`config.mk`:
```
export PLATFORM = ihp-sg13g2
export DESIGN_NAME = sa_way_select
export DESIGN_NICKNAME = d
export VERILOG_FILES = /design/src/rtl/cache_pkg.sv /design/src/rtl/way_tag_match.sv /design/src/rtl/sa_way_select.sv
export SDC_FILE = /design/constraint.sdc
export NUM_CORES = 1
export LEC_CHECK = 0
export BUFFER_PORTS_ARGS = -buffer_cell sg13g2_buf_2
export CAP_MARGIN = 15
export CELL_PAD_IN_SITES_DETAIL_PLACEMENT = 0
export CELL_PAD_IN_SITES_GLOBAL_PLACEMENT = 1
export CORE_MARGIN = 20
export CORE_UTILIZATION = 39
export DETAILED_ROUTE_END_ITERATION = 8
export GPL_TIMING_DRIVEN = 0
export PLACE_DENSITY = 0.88
export SYNTH_ARGS = -nofsm -noshare
export SYNTH_HDL_FRONTEND = slang
export SYNTH_HIERARCHICAL = 1
export SYNTH_SLANG_ARGS = --single-unit
```
`constraint.sdc`:
```
create_clock -name clk -period 3.8 [get_ports clk]
set_input_delay 0.19 -clock clk [delete_from_list [all_inputs] [get_ports clk]]
set_output_delay 0.19 -clock clk [all_outputs]
set_load 0.02 [all_outputs]
```
`src/rtl/cache_pkg.sv`:
```
// Shared geometry and line layout for the 4-way set-associative cache.
// Every stage that slices a stored line takes its field positions from here.
package cache_pkg;

  localparam int WAYS           = 4;
  localparam int WAY_BITS       = $clog2(WAYS);
  localparam int TAG_BITS       = 18;
  localparam int LINE_SIZE_BITS = 32;
  localparam int LINE_WIDTH     = 3 + TAG_BITS + LINE_SIZE_BITS;

  // Stored line layout, MSB first: valid, dirty, LRU, tag, data
  localparam int VALID_POS = LINE_WIDTH - 1;
  localparam int DIRTY_POS = LINE_WIDTH - 2;
  localparam int LRU_POS   = LINE_WIDTH - 3;
  localparam int TAG_MSB   = LINE_WIDTH - 4;
  localparam int TAG_LSB   = LINE_SIZE_BITS;

  typedef struct packed {
    logic                      valid;
    logic                      dirty;
    logic                      lru;
    logic [TAG_BITS-1:0]       tag;
    logic [LINE_SIZE_BITS-1:0] data;
  } line_t;

  // True when more than one bit of the vector is set
  function automatic logic more_than_one(input logic [WAYS-1:0] vec);
    return |(vec & (vec - {{(WAYS-1){1'b0}}, 1'b1}));
  endfunction

endpackage

```
`src/rtl/way_tag_match.sv`:
```
// Per-way hit detector: tag equality gated by the way's valid bit.
// Purely combinational; one instance per way.
module way_tag_match
  import cache_pkg::*;
(
  input  logic                valid_i,
  input  logic [TAG_BITS-1:0] line_tag_i,
  input  logic [TAG_BITS-1:0] lookup_tag_i,
  output logic                match_o
);

  // An invalid line never hits, even if its stale tag happens to match
  assign match_o = valid_i && (line_tag_i == lookup_tag_i);

endmodule

```
`src/rtl/sa_way_select.sv`:
```
// Hit detection and line select for one indexed set: per-way match, highest-index
// priority, one-hot AND-OR mux, and a single registered output stage.
module sa_way_select
  import cache_pkg::*;
(
  input  logic                      clk,
  input  logic                      rst,
  input  logic                      i_lookup,
  input  logic [TAG_BITS-1:0]       i_tag,
  input  logic [LINE_WIDTH-1:0]     i_line0,
  input  logic [LINE_WIDTH-1:0]     i_line1,
  input  logic [LINE_WIDTH-1:0]     i_line2,
  input  logic [LINE_WIDTH-1:0]     i_line3,
  output logic                      o_valid,
  output logic                      o_hit,
  output logic [WAYS-1:0]           o_hit_vec,
  output logic [WAY_BITS-1:0]       o_hit_way,
  output logic                      o_multi_hit,
  output logic [LINE_WIDTH-1:0]     o_line,
  output logic [LINE_SIZE_BITS-1:0] o_data
);

  logic [LINE_WIDTH-1:0] lines [WAYS];
  logic [WAYS-1:0]       match;

  assign lines[0] = i_line0;
  assign lines[1] = i_line1;
  assign lines[2] = i_line2;
  assign lines[3] = i_line3;

  for (genvar g = 0; g < WAYS; g++) begin : g_way
    way_tag_match u_match (
      .valid_i      (lines[g][VALID_POS]),
      .line_tag_i   (lines[g][TAG_MSB:TAG_LSB]),
      .lookup_tag_i (i_tag),
      .match_o      (match[g])
    );
  end

  logic [WAYS-1:0]       sel_vec;
  logic [WAY_BITS-1:0]   hit_way_d;
  logic [LINE_WIDTH-1:0] line_d;

  // NOTE: every always_comb output gets a default first so no path leaves it
  // unassigned; otherwise synthesis infers a latch to hold the old value.
  always_comb begin
    sel_vec   = '0;
    hit_way_d = '0;
    line_d    = '0;
    // Ascending scan: a later (higher-index) match overwrites earlier ones
    for (int w = 0; w < WAYS; w++) begin
      if (match[w]) begin
        sel_vec    = '0;
        sel_vec[w] = 1'b1;
        hit_way_d  = WAY_BITS'(w);
      end
    end
    // One-hot AND-OR: unselected ways contribute zeros, never X from an index
    for (int w = 0; w < WAYS; w++) begin
      line_d = line_d | (lines[w] & {LINE_WIDTH{sel_vec[w]}});
    end
  end

  logic                valid_q;
  logic                hit_q;
  logic [WAYS-1:0]     hit_vec_q;
  logic [WAY_BITS-1:0] hit_way_q;
  logic                multi_hit_q;
  line_t               line_q;

  // NOTE: state updates use non-blocking assignment so every register samples
  // the pre-edge values; blocking here would create order-dependent races.
  always_ff @(posedge clk) begin
    if (rst) begin
      valid_q     <= 1'b0;
      hit_q       <= 1'b0;
      hit_vec_q   <= '0;
      hit_way_q   <= '0;
      multi_hit_q <= 1'b0;
      line_q      <= '0;
    end else begin
      valid_q <= i_lookup;
      if (i_lookup) begin
        hit_q       <= |match;
        hit_vec_q   <= match;
        hit_way_q   <= hit_way_d;
        multi_hit_q <= more_than_one(match);
        line_q      <= line_d;
      end
    end
  end

  assign o_valid     = valid_q;
  assign o_hit       = hit_q;
  assign o_hit_vec   = hit_vec_q;
  assign o_hit_way   = hit_way_q;
  assign o_multi_hit = multi_hit_q;
  assign o_line      = line_q;
  assign o_data      = line_q.data;

endmodule

```
==> results.tsv, run 1 <==
metric	value	unit
status	complete, but fails checks	
failing checks	fanout limit	
clk buf depth	2	
pwr/cell area	133	nW/um^2
total setup buffers inserted after CTS	0	
Crit path depth	14	
Via density	5.72	
kind of critical path	input pin to flip-flop	
share of layout cells above drive strength 1	35.7	%
cell row count	42	
dpl hpwl	31.9	mm
Synth-to-Final Area Change	44.3	%
Placer Congestion	0.607	
clock root buffer	buf_8	
remaining antenna violation count	0	
Routed WL	37.7	mm
unrepaired setup endpoints after global routing	false	
clock sink total	62	
max-slew violation count	0	
fin nets	1411	
wire per inst	32.0	um
r2r startpoint	o_data[30]	
commonest non-fill, non-tap cell in the layout	buf_2	
pins over their fanout limit	1	
Leakage	0.767	uW
core outline area	25800	sq um
Slowest-stage cell, CP	buf_1	
RR Endpoint	o_data[30]	
Reg clk slew, reported paths	0.03	ns
reg2reg path depth	2	
diodes inserted	0	
Crit. End Element	flip-flop	
drt drc	0	
synthesized area per cell	14.6	sq um
Die W	203	um
Min-Delay Path Class	input pin to flip-flop	
CP Max Fanout	8	
Req. time, crit path	3.98	ns
Max-slew headroom	82.7	%
cell mode on critical path	buf_1	
CP Launch Point	i_tag[4]	
worst slew pin tran	0.434	ns
setup violators final	0	
Hold Crit Start	i_lookup	
Skew-Pair Late Insertion Delay	0.30	ns
GRT Residual Overflow	0	
Post-Route Skew	0	ns
H-tree depth	4	
Via Count	6735	
peak supply drop	0.00242	V
Num CTS Buffers	17	
Tcrit/Tclk final	59.0	%
R2R Setup Slk	3.25	ns
Mapped Cells	713	
CP Launch Type	input pin	
CTS tree	built	
Total GRT Usage	11.9	%
die height	203	um
CP top delay family	buffers and inverters	
Final min period	2.24	ns
#FFs+latches synth	62	
number of antenna violations at the first check in global routing	0	
max-cap violations	0	
CP cell instances	buf_2, xor2_1, nor4_2, nand4_1, nor4_2, buf_8, buf_1, buf_8, buf_1, buf_2, buf_1, a21oi_1, a221oi_1, or3_1	
CP max stage delay	0.24	ns
tapcell count	0	
Seq/Total Area, Yosys	29.3	%
Die ar.	41300	sq um
hold slack	0.127	ns
Cell variety after synth	27	
critical path arrival	2.42	ns
first-pass GRT wire length	54.1	mm
drt first pass iters	5	
Ports	327	
Fmax	446	MHz
vias in the first global route	6988	
Hold Path Sink	o_hit_way[1]	
final hold vios	0	
mapped cell area	10400	sq um
synth warn	7	
1st-iter DRT viols	420	
setup_tns	0	ns
IO Port Bufs	324	
largest net degree at the start of global routing	17	
buffers and inverters on the worst path	7	
WHS Path Cells	4	
most frequent cells in the layout	buf_2 (350), inv_1 (109), buf_1 (99), dfrbpq_1 (62), tiehi (62)	
starting density of the core	40.2	%
## cell type report
class,count,area [sq um]
Buffer,97,1280
Clock buffer,17,749
Clock inverter,2,10.9
Fill cell,1518,10900
Inverter,107,582
Multi-Input combinational cell,446,5470
Sequential cell,62,3040
Tie cell,62,450
Timing Repair Buffer,385,3390
## kinds of logic after synthesis
group / Yosys count / share of synthesized area (%)
compound gates: 119 / 13.2
other cells: 1 / 0.0699
buf+inv: 204 / 17.9
flops: 62 / 29.3
xor+xnor: 72 / 10.1
simple gates: 255 / 29.5
## worst min-delay path: cells and delay by family
family	cells	cell delay (ns)
AO/OA/AOI/OAI	1	0.04
buffers and inverters	1	0.09
AND/OR/NAND/NOR	2	0.07
## synthesized netlist by cell type
master / n / area share [%]
a21oi_1: 61 / 5.3
buf_4: 9 / 1.3
nor4_1: 50 / 5.2
nand3b_1: 53 / 6.5
nand4_1: 4 / 0.42
buf_2: 26 / 2.3
xor2_1: 60 / 8.4
o21ai_1: 4 / 0.35
and4_1: 4 / 0.56
nand2b_2: 2 / 0.28
inv_1: 107 / 5.6
buf_1: 39 / 2.7
xnor2_1: 12 / 1.7
or3_1: 53 / 6.5
nand2_1: 5 / 0.35
nand2b_1: 6 / 0.52
and2_1: 53 / 4.6
nor4_2: 19 / 4.0
buf_16: 4 / 1.7
or2_1: 2 / 0.17
nor2_1: 2 / 0.14
buf_8: 19 / 4.3
tiehi: 1 / 0.070
a221oi_1: 53 / 7.4
a21o_1: 1 / 0.12
nor2b_1: 2 / 0.17
dfrbpq_1: 62 / 29
## report_power, final
part	switching [uW]	total, uW	internal, uW
clock network	261	892	631
logic	107	222	115
registers	0.0882	884	884
total	368	2000	1630
## metrics by stage
step	worst slack (ns)	instance area, sq um	power (uW)	std cells	utilization (%)
after global placement	1.94	13800	1100	1098	53.3
after CTS	1.59	15000	2010	1178	58.0
after global routing	1.43	15000	2060	1178	58.0
final	1.56	15000	2000	1178	58.0
after detailed placement	1.27	14200	1110	1158	55.0
after floorplan	2.37	10800	985	774	-
## metal layers
layer   part of all wire [%]  track usage (%)  wire (um)  vias to the layer above
Metal4                   3.3                0       1230                        0
Metal2                    51             29.3      19400                     3154
Metal1                     -                -          -                     3378
Metal5                     0                0          0                        -
Metal3                    45             19.4      17100                      203
## flip-flops by register name (all words and copies together) (netlist names)
register,flops
o_data,32
o_line,21
o_hit_vec,4
o_valid,1
o_multi_hit,1
o_hit_way,2
o_hit,1
## worst max-delay path by stage
stage,to,slack (ns)
4_1_cts,o_data[27],1.59
5_1_grt,o_data[28],1.43
6_report,o_data[28],1.56
3_5_place_dp,o_data[27],1.27
2_1_floorplan,o_data[23],2.37
3_3_place_gp,o_line[44],1.94
## timing repair
item                                   4_1_cts  5_1_grt
hold buffers                                 1        0
gates resized for setup                      0        0
endpoints found under the hold margin        1        0
No activity file was read; power rests on OpenSTA's default activity.
==> run 2: changes to the inputs <==
- CORE_UTILIZATION: 39 -> 36
- PLACE_DENSITY: 0.88 -> 0.82
- clock period: 3.8 -> 2.11 ns (I/O delays scaled with it)
==> run 2 against run 1 <==
- the run still ends with fanout limit unresolved
- setup slack worse by 1.4 ns
- worst hold slack lost 0.091 ns
- clock power up 79%
- flip-flop and latch count unchanged
- cell count unchanged
- non-clock buffer count did not move
- design area about the same
- critical path depth down 1
- register-to-register slack worse by 1.7 ns
- sequential power increased by 80%
- via count down 2.4%
- largest cell class unchanged
==> results.tsv, run 2 (synthesis gave the netlist of run 1 again) <==
metric	value	unit
number of antenna violations at the first check in global routing	0	
IO Port Bufs	324	
Fmax	515	MHz
H-tree depth	4	
wire per inst	32.1	um
R2R Setup Slk	1.57	ns
tapcell count	0	
pwr/cell area	240	nW/um^2
CP Launch Type	input pin	
cell row count	44	
largest net degree at the start of global routing	17	
clk buf depth	2	
first-pass GRT wire length	54.3	mm
CP Max Fanout	8	
Routed WL	37.8	mm
1st-iter DRT viols	325	
final hold vios	0	
Final min period	1.94	ns
Max-slew headroom	82.5	%
drt drc	0	
starting density of the core	36.8	%
r2r startpoint	o_data[21]	
Switching Fraction	18.2	%
Hold Crit Start	i_lookup	
total setup buffers inserted after CTS	0	
Req. time, crit path	2.29	ns
unrepaired setup endpoints after global routing	false	
Ports	327	
core outline area	28200	sq um
final core utilization	53.2	%
max-cap violations	0	
reg2reg path depth	2	
Clock Power Share	44.6	%
critical path arrival	2.12	ns
Tcrit/Tclk final	92.0	%
Total GRT Usage	11.3	%
Via Count	6575	
Synth-to-Final Area Change	44.3	%
Via density	5.58	
Leakage	0.911	uW
Hold Path Sink	o_hit_way[1]	
CTS tree	built	
commonest non-fill, non-tap cell in the layout	buf_2	
clock sink total	62	
vias in the first global route	6989	
Post-Route Skew	0	ns
most frequent cells in the layout	buf_2 (353), inv_1 (109), buf_1 (96), dfrbpq_1 (62), tiehi (62)	
Placer Congestion	0.634	
die height	210	um
remaining antenna violation count	0	
GRT Residual Overflow	0	
failing checks	fanout limit	
Internal	2940	uW
Reg clk slew, reported paths	0.03	ns
status	complete, but fails checks	
pins over their fanout limit	1	
max-slew violation count	0	
fill count	1716	
diodes inserted	0	
Min-Delay Path Class	input pin to flip-flop	
part of the power in registers	44.4	%
clock root buffer	buf_8	
peak supply drop	0.00422	V
Comb pwr share	11.1	%
share of layout cells above drive strength 1	35.9	%
Net Switching	652	uW
setup violators final	0	
Design Area, Final	15000	sq um
dpl hpwl	32.0	mm
buffers and inverters on the worst path	6	
CP cell instances	buf_2, xor2_1, nor4_2, nand4_1, nor4_2, buf_8, buf_8, buf_1, buf_2, buf_1, nand3b_1, a221oi_1, or3_1	
placed cell area	14200	sq um
CP max stage delay	0.27	ns
WHS Path Cells	4	
Slowest-stage cell, CP	buf_1	
Crit. End Element	flip-flop	
Num CTS Buffers	17	
Skew-Pair Late Insertion Delay	0.30	ns
Die ar.	44000	sq um
kind of critical path	input pin to flip-flop	
Die W	210	um
drt first pass iters	5	
CP top delay family	buffers and inverters	
fin nets	1411	
RR Endpoint	o_data[21]	
worst slew pin tran	0.439	ns
max FFs per register	32	
==> run 2: worst max path at each step <==
stage | startpoint | to | depth (start not counted)
floorplan | i_line2[32] | o_data[23] | 10
global placement | i_tag[0] | o_data[23] | 11
detailed placement | i_tag[0] | o_data[29] | 14
CTS | i_tag[0] | o_data[29] | 14
global route | i_tag[0] | o_data[29] | 13
finish | i_tag[0] | o_data[29] | 13
==> run 2: layer usage <==
metal / vias up / GRT usage [%] / wire length, um
Metal5: - / 0 / 3
Metal4: 2 / 0.0904 / 1090
Metal3: 151 / 18.9 / 17600
Metal2: 3052 / 27.1 / 19100
Metal1: 3370 / - / -
==> run 2: area by class of cell <==
| cell class | instances | area, sq um | share of cell area, % |
|---|---|---|---|
| repair buffers | 385 | 3400 | 22.7 |
| tie cells | 62 | 450 | 3.00 |
| flip-flops and latches | 62 | 3040 | 20.3 |
| clock inverters | 2 | 10.9 | 0.0727 |
| plain buffers | 97 | 1280 | 8.54 |
| clock buffers | 17 | 749 | 5.00 |
| multi-input cells | 446 | 5470 | 36.5 |
| inverters | 107 | 582 | 3.89 |
==> run 2: power by group through the flow <==
stage	combinational, uW	clock, uW	sequential (uW)
4_1_cts	392	1620	1590
2_1_floorplan	168	0	1610
3_3_place_gp	377	0	1610
6_report	397	1600	1590
5_1_grt	429	1670	1590
3_5_place_dp	389	0	1610
==> run 2: stage by stage <==
step / total power (uW) / std cells / setup TNS (ns) / setup slack, ns / hold WS (ns)
2_1_floorplan: 1770 / 774 / 0 / 0.769 / 0.223
3_3_place_gp: 1980 / 1098 / 0 / 0.290 / 0.234
3_5_place_dp: 2000 / 1158 / -6.38 / -0.399 / 0.222
4_1_cts: 3610 / 1178 / 0 / 0.0383 / 0.0240
5_1_grt: 3690 / 1178 / 0 / 0.0395 / 0.0422
6_report: 3590 / 1178 / 0 / 0.169 / 0.0359
==> run 2: timing repair <==
action                     in CTS  in global routing
setup endpoints to repair       5                  5
hold buffers                    1                  0
resized for setup               1                  2
hold endpoints to repair        1                  0
cloned                          0                  0
==> run 2: worst register-to-register path, stage by stage (launching register included) <==
cell and delay, ns:
dfrbpq_1 0.20, and2_1 0.08, or3_1 0.14
==> run 3: changes to the inputs <==
- CTS_BUF_LIST: default -> sg13g2_buf_16
==> run 3 against run 2 <==
- the flow still finishes with violations (fanout limit)
- sequential share of layout area is essentially flat
- non-clock buffer count grew 1
- combinational power is essentially flat
- core utilization grew 0.13 points
- clock skew is the same
- wire length is essentially flat
- total power grew 0.82%
- flip-flop and latch count is the same
- cell count is essentially flat
- count of clock-buffer cells in the layout is the same
- critical path type unchanged
- largest power group unchanged
- highest routed layer is now Metal4
==> results.tsv, run 3 (synthesis gave the netlist of run 1 again) <==
metric	value	unit
dpl hpwl	32.0	mm
Crit. End Element	flip-flop	
Hold Crit Start	i_lookup	
commonest non-fill, non-tap cell in the layout	buf_2	
Reg clk slew, reported paths	0.02	ns
pins over their fanout limit	1	
CTS tree	built	
R2R Setup Slk	1.57	ns
share of layout cells above drive strength 1	36.0	%
Post-Route Skew	0	ns
Metal3 WL	17.6	mm
number of antenna violations at the first check in global routing	0	
peak supply drop	0.00747	V
cell row count	44	
Fmax	505	MHz
max FFs per register	32	
reg2reg path depth	2	
Placer Congestion	0.634	
IO Port Bufs	324	
WHS Path Cells	4	
Synth-to-Final Area Change	44.7	%
Die W	210	um
worst slew pin tran	0.431	ns
kind of critical path	input pin to flip-flop	
clock sink total	62	
Ports	327	
r2r startpoint	o_data[21]	
1st-iter DRT viols	348	
Num CTS Buffers	17	
fin nets	1412	
Skew-Pair Late Insertion Delay	0.22	ns
placed cell area	14200	sq um
Tcrit/Tclk final	93.9	%
unrepaired setup endpoints after global routing	false	
max-slew violation count	0	
CP Launch Type	input pin	
Place WS	-0.399	ns
die height	210	um
Routed WL	37.8	mm
tapcell count	0	
starting density of the core	36.8	%
diodes inserted	0	
Design Area, Final	15000	sq um
Slowest-stage cell, CP	nor4_2	
final hold vios	0	
setup ws final	0.130	ns
hold slack	0.119	ns
CP cell instances	buf_2, xor2_1, nor4_2, nand4_1, nor4_2, buf_8, buf_4, buf_8, buf_2, buf_2, buf_2, a21oi_1, a221oi_1, or3_1	
Max-slew headroom	82.8	%
cell mode on critical path	buf_2	
clk buf depth	2	
drt first pass iters	5	
RR Endpoint	o_data[21]	
status	complete, but fails checks	
Via Count	6586	
clock root buffer	buf_16	
GRT Residual Overflow	0	
most frequent cells in the layout	buf_2 (353), inv_1 (109), buf_1 (96), dfrbpq_1 (62), tiehi (62)	
vias in the first global route	6994	
CP max stage delay	0.22	ns
first-pass GRT wire length	54.3	mm
H-tree depth	4	
Hold Path Sink	o_hit_way[1]	
largest net degree at the start of global routing	17	
core outline area	28200	sq um
Min-Delay Path Class	input pin to flip-flop	
critical path arrival	2.08	ns
max-cap violations	0	
setup violators final	0	
Leakage	0.909	uW
drt drc	0	
Die ar.	44000	sq um
routed length on Metal2	18.9	mm
failing checks	fanout limit	
Via density	5.59	
CP Max Fanout	8	
remaining antenna violation count	0	
Req. time, crit path	2.21	ns
wire per inst	32.0	um
pwr/cell area	241	nW/um^2
Metal4 wire len	1.26	mm
Final min period	1.98	ns
Total GRT Usage	11.3	%
setup_tns	0	ns
[run 3: worst max-delay path by stage]
stage	from	end
global route	i_tag[0]	o_line[39]
floorplan	i_line2[32]	o_data[23]
global placement	i_tag[0]	o_data[23]
CTS	i_tag[0]	o_data[29]
finish	i_tag[0]	o_data[29]
detailed placement	i_tag[0]	o_data[29]
[run 3: repair_timing]
action	4_1_cts	5_1_grt
gates resized for setup	2	3
hold endpoints to repair	1	0
gates cloned	0	0
hold buffers	1	0
pin swaps	0	3
setup buffers	0	1
setup endpoints to repair	6	10
[run 3: per-stage QoR]
step	utilization, %	instances	total power (uW)
after global placement	48.8	1098	1980
final	53.3	1179	3620
after detailed placement	50.4	1158	2000
after floorplan	-	774	1770
after global routing	53.3	1179	3720
after CTS	53.2	1178	3630
[run 3: power breakdown]
group	internal [uW]	switching, uW	total, uW
combinational	208	190	397
sequential	1590	0.185	1590
clock	1160	464	1630
total	2960	654	3620
[run 3: routing by layer]
layer	share of wire (%)	GRT usage (%)	up-vias
Metal5	0	0	-
Metal4	3.3	0.0904	0
Metal3	47	18.9	153
Metal2	50	27.1	3057
Metal1	-	-	3376
[run 3: worst max-delay path, delay by kind of cell]
kind	cells	cell delay, ns
and+or+nand+nor	4	0.75
buffers and inverters	7	0.84
AOI/OAI and AO/OA	2	0.24
xor gates and xnor gates	1	0.13
[run 3: cell type report]
type                       count  area (sq um)
clock buffer                  17           771
fill                        1716         13200
timing repair buffer         386          3410
multi-input combinational    446          5470
clock inverter                 2          10.9
buffer                        97          1280
inverter                     107           582
sequential                    62          3040
tie                           62           450
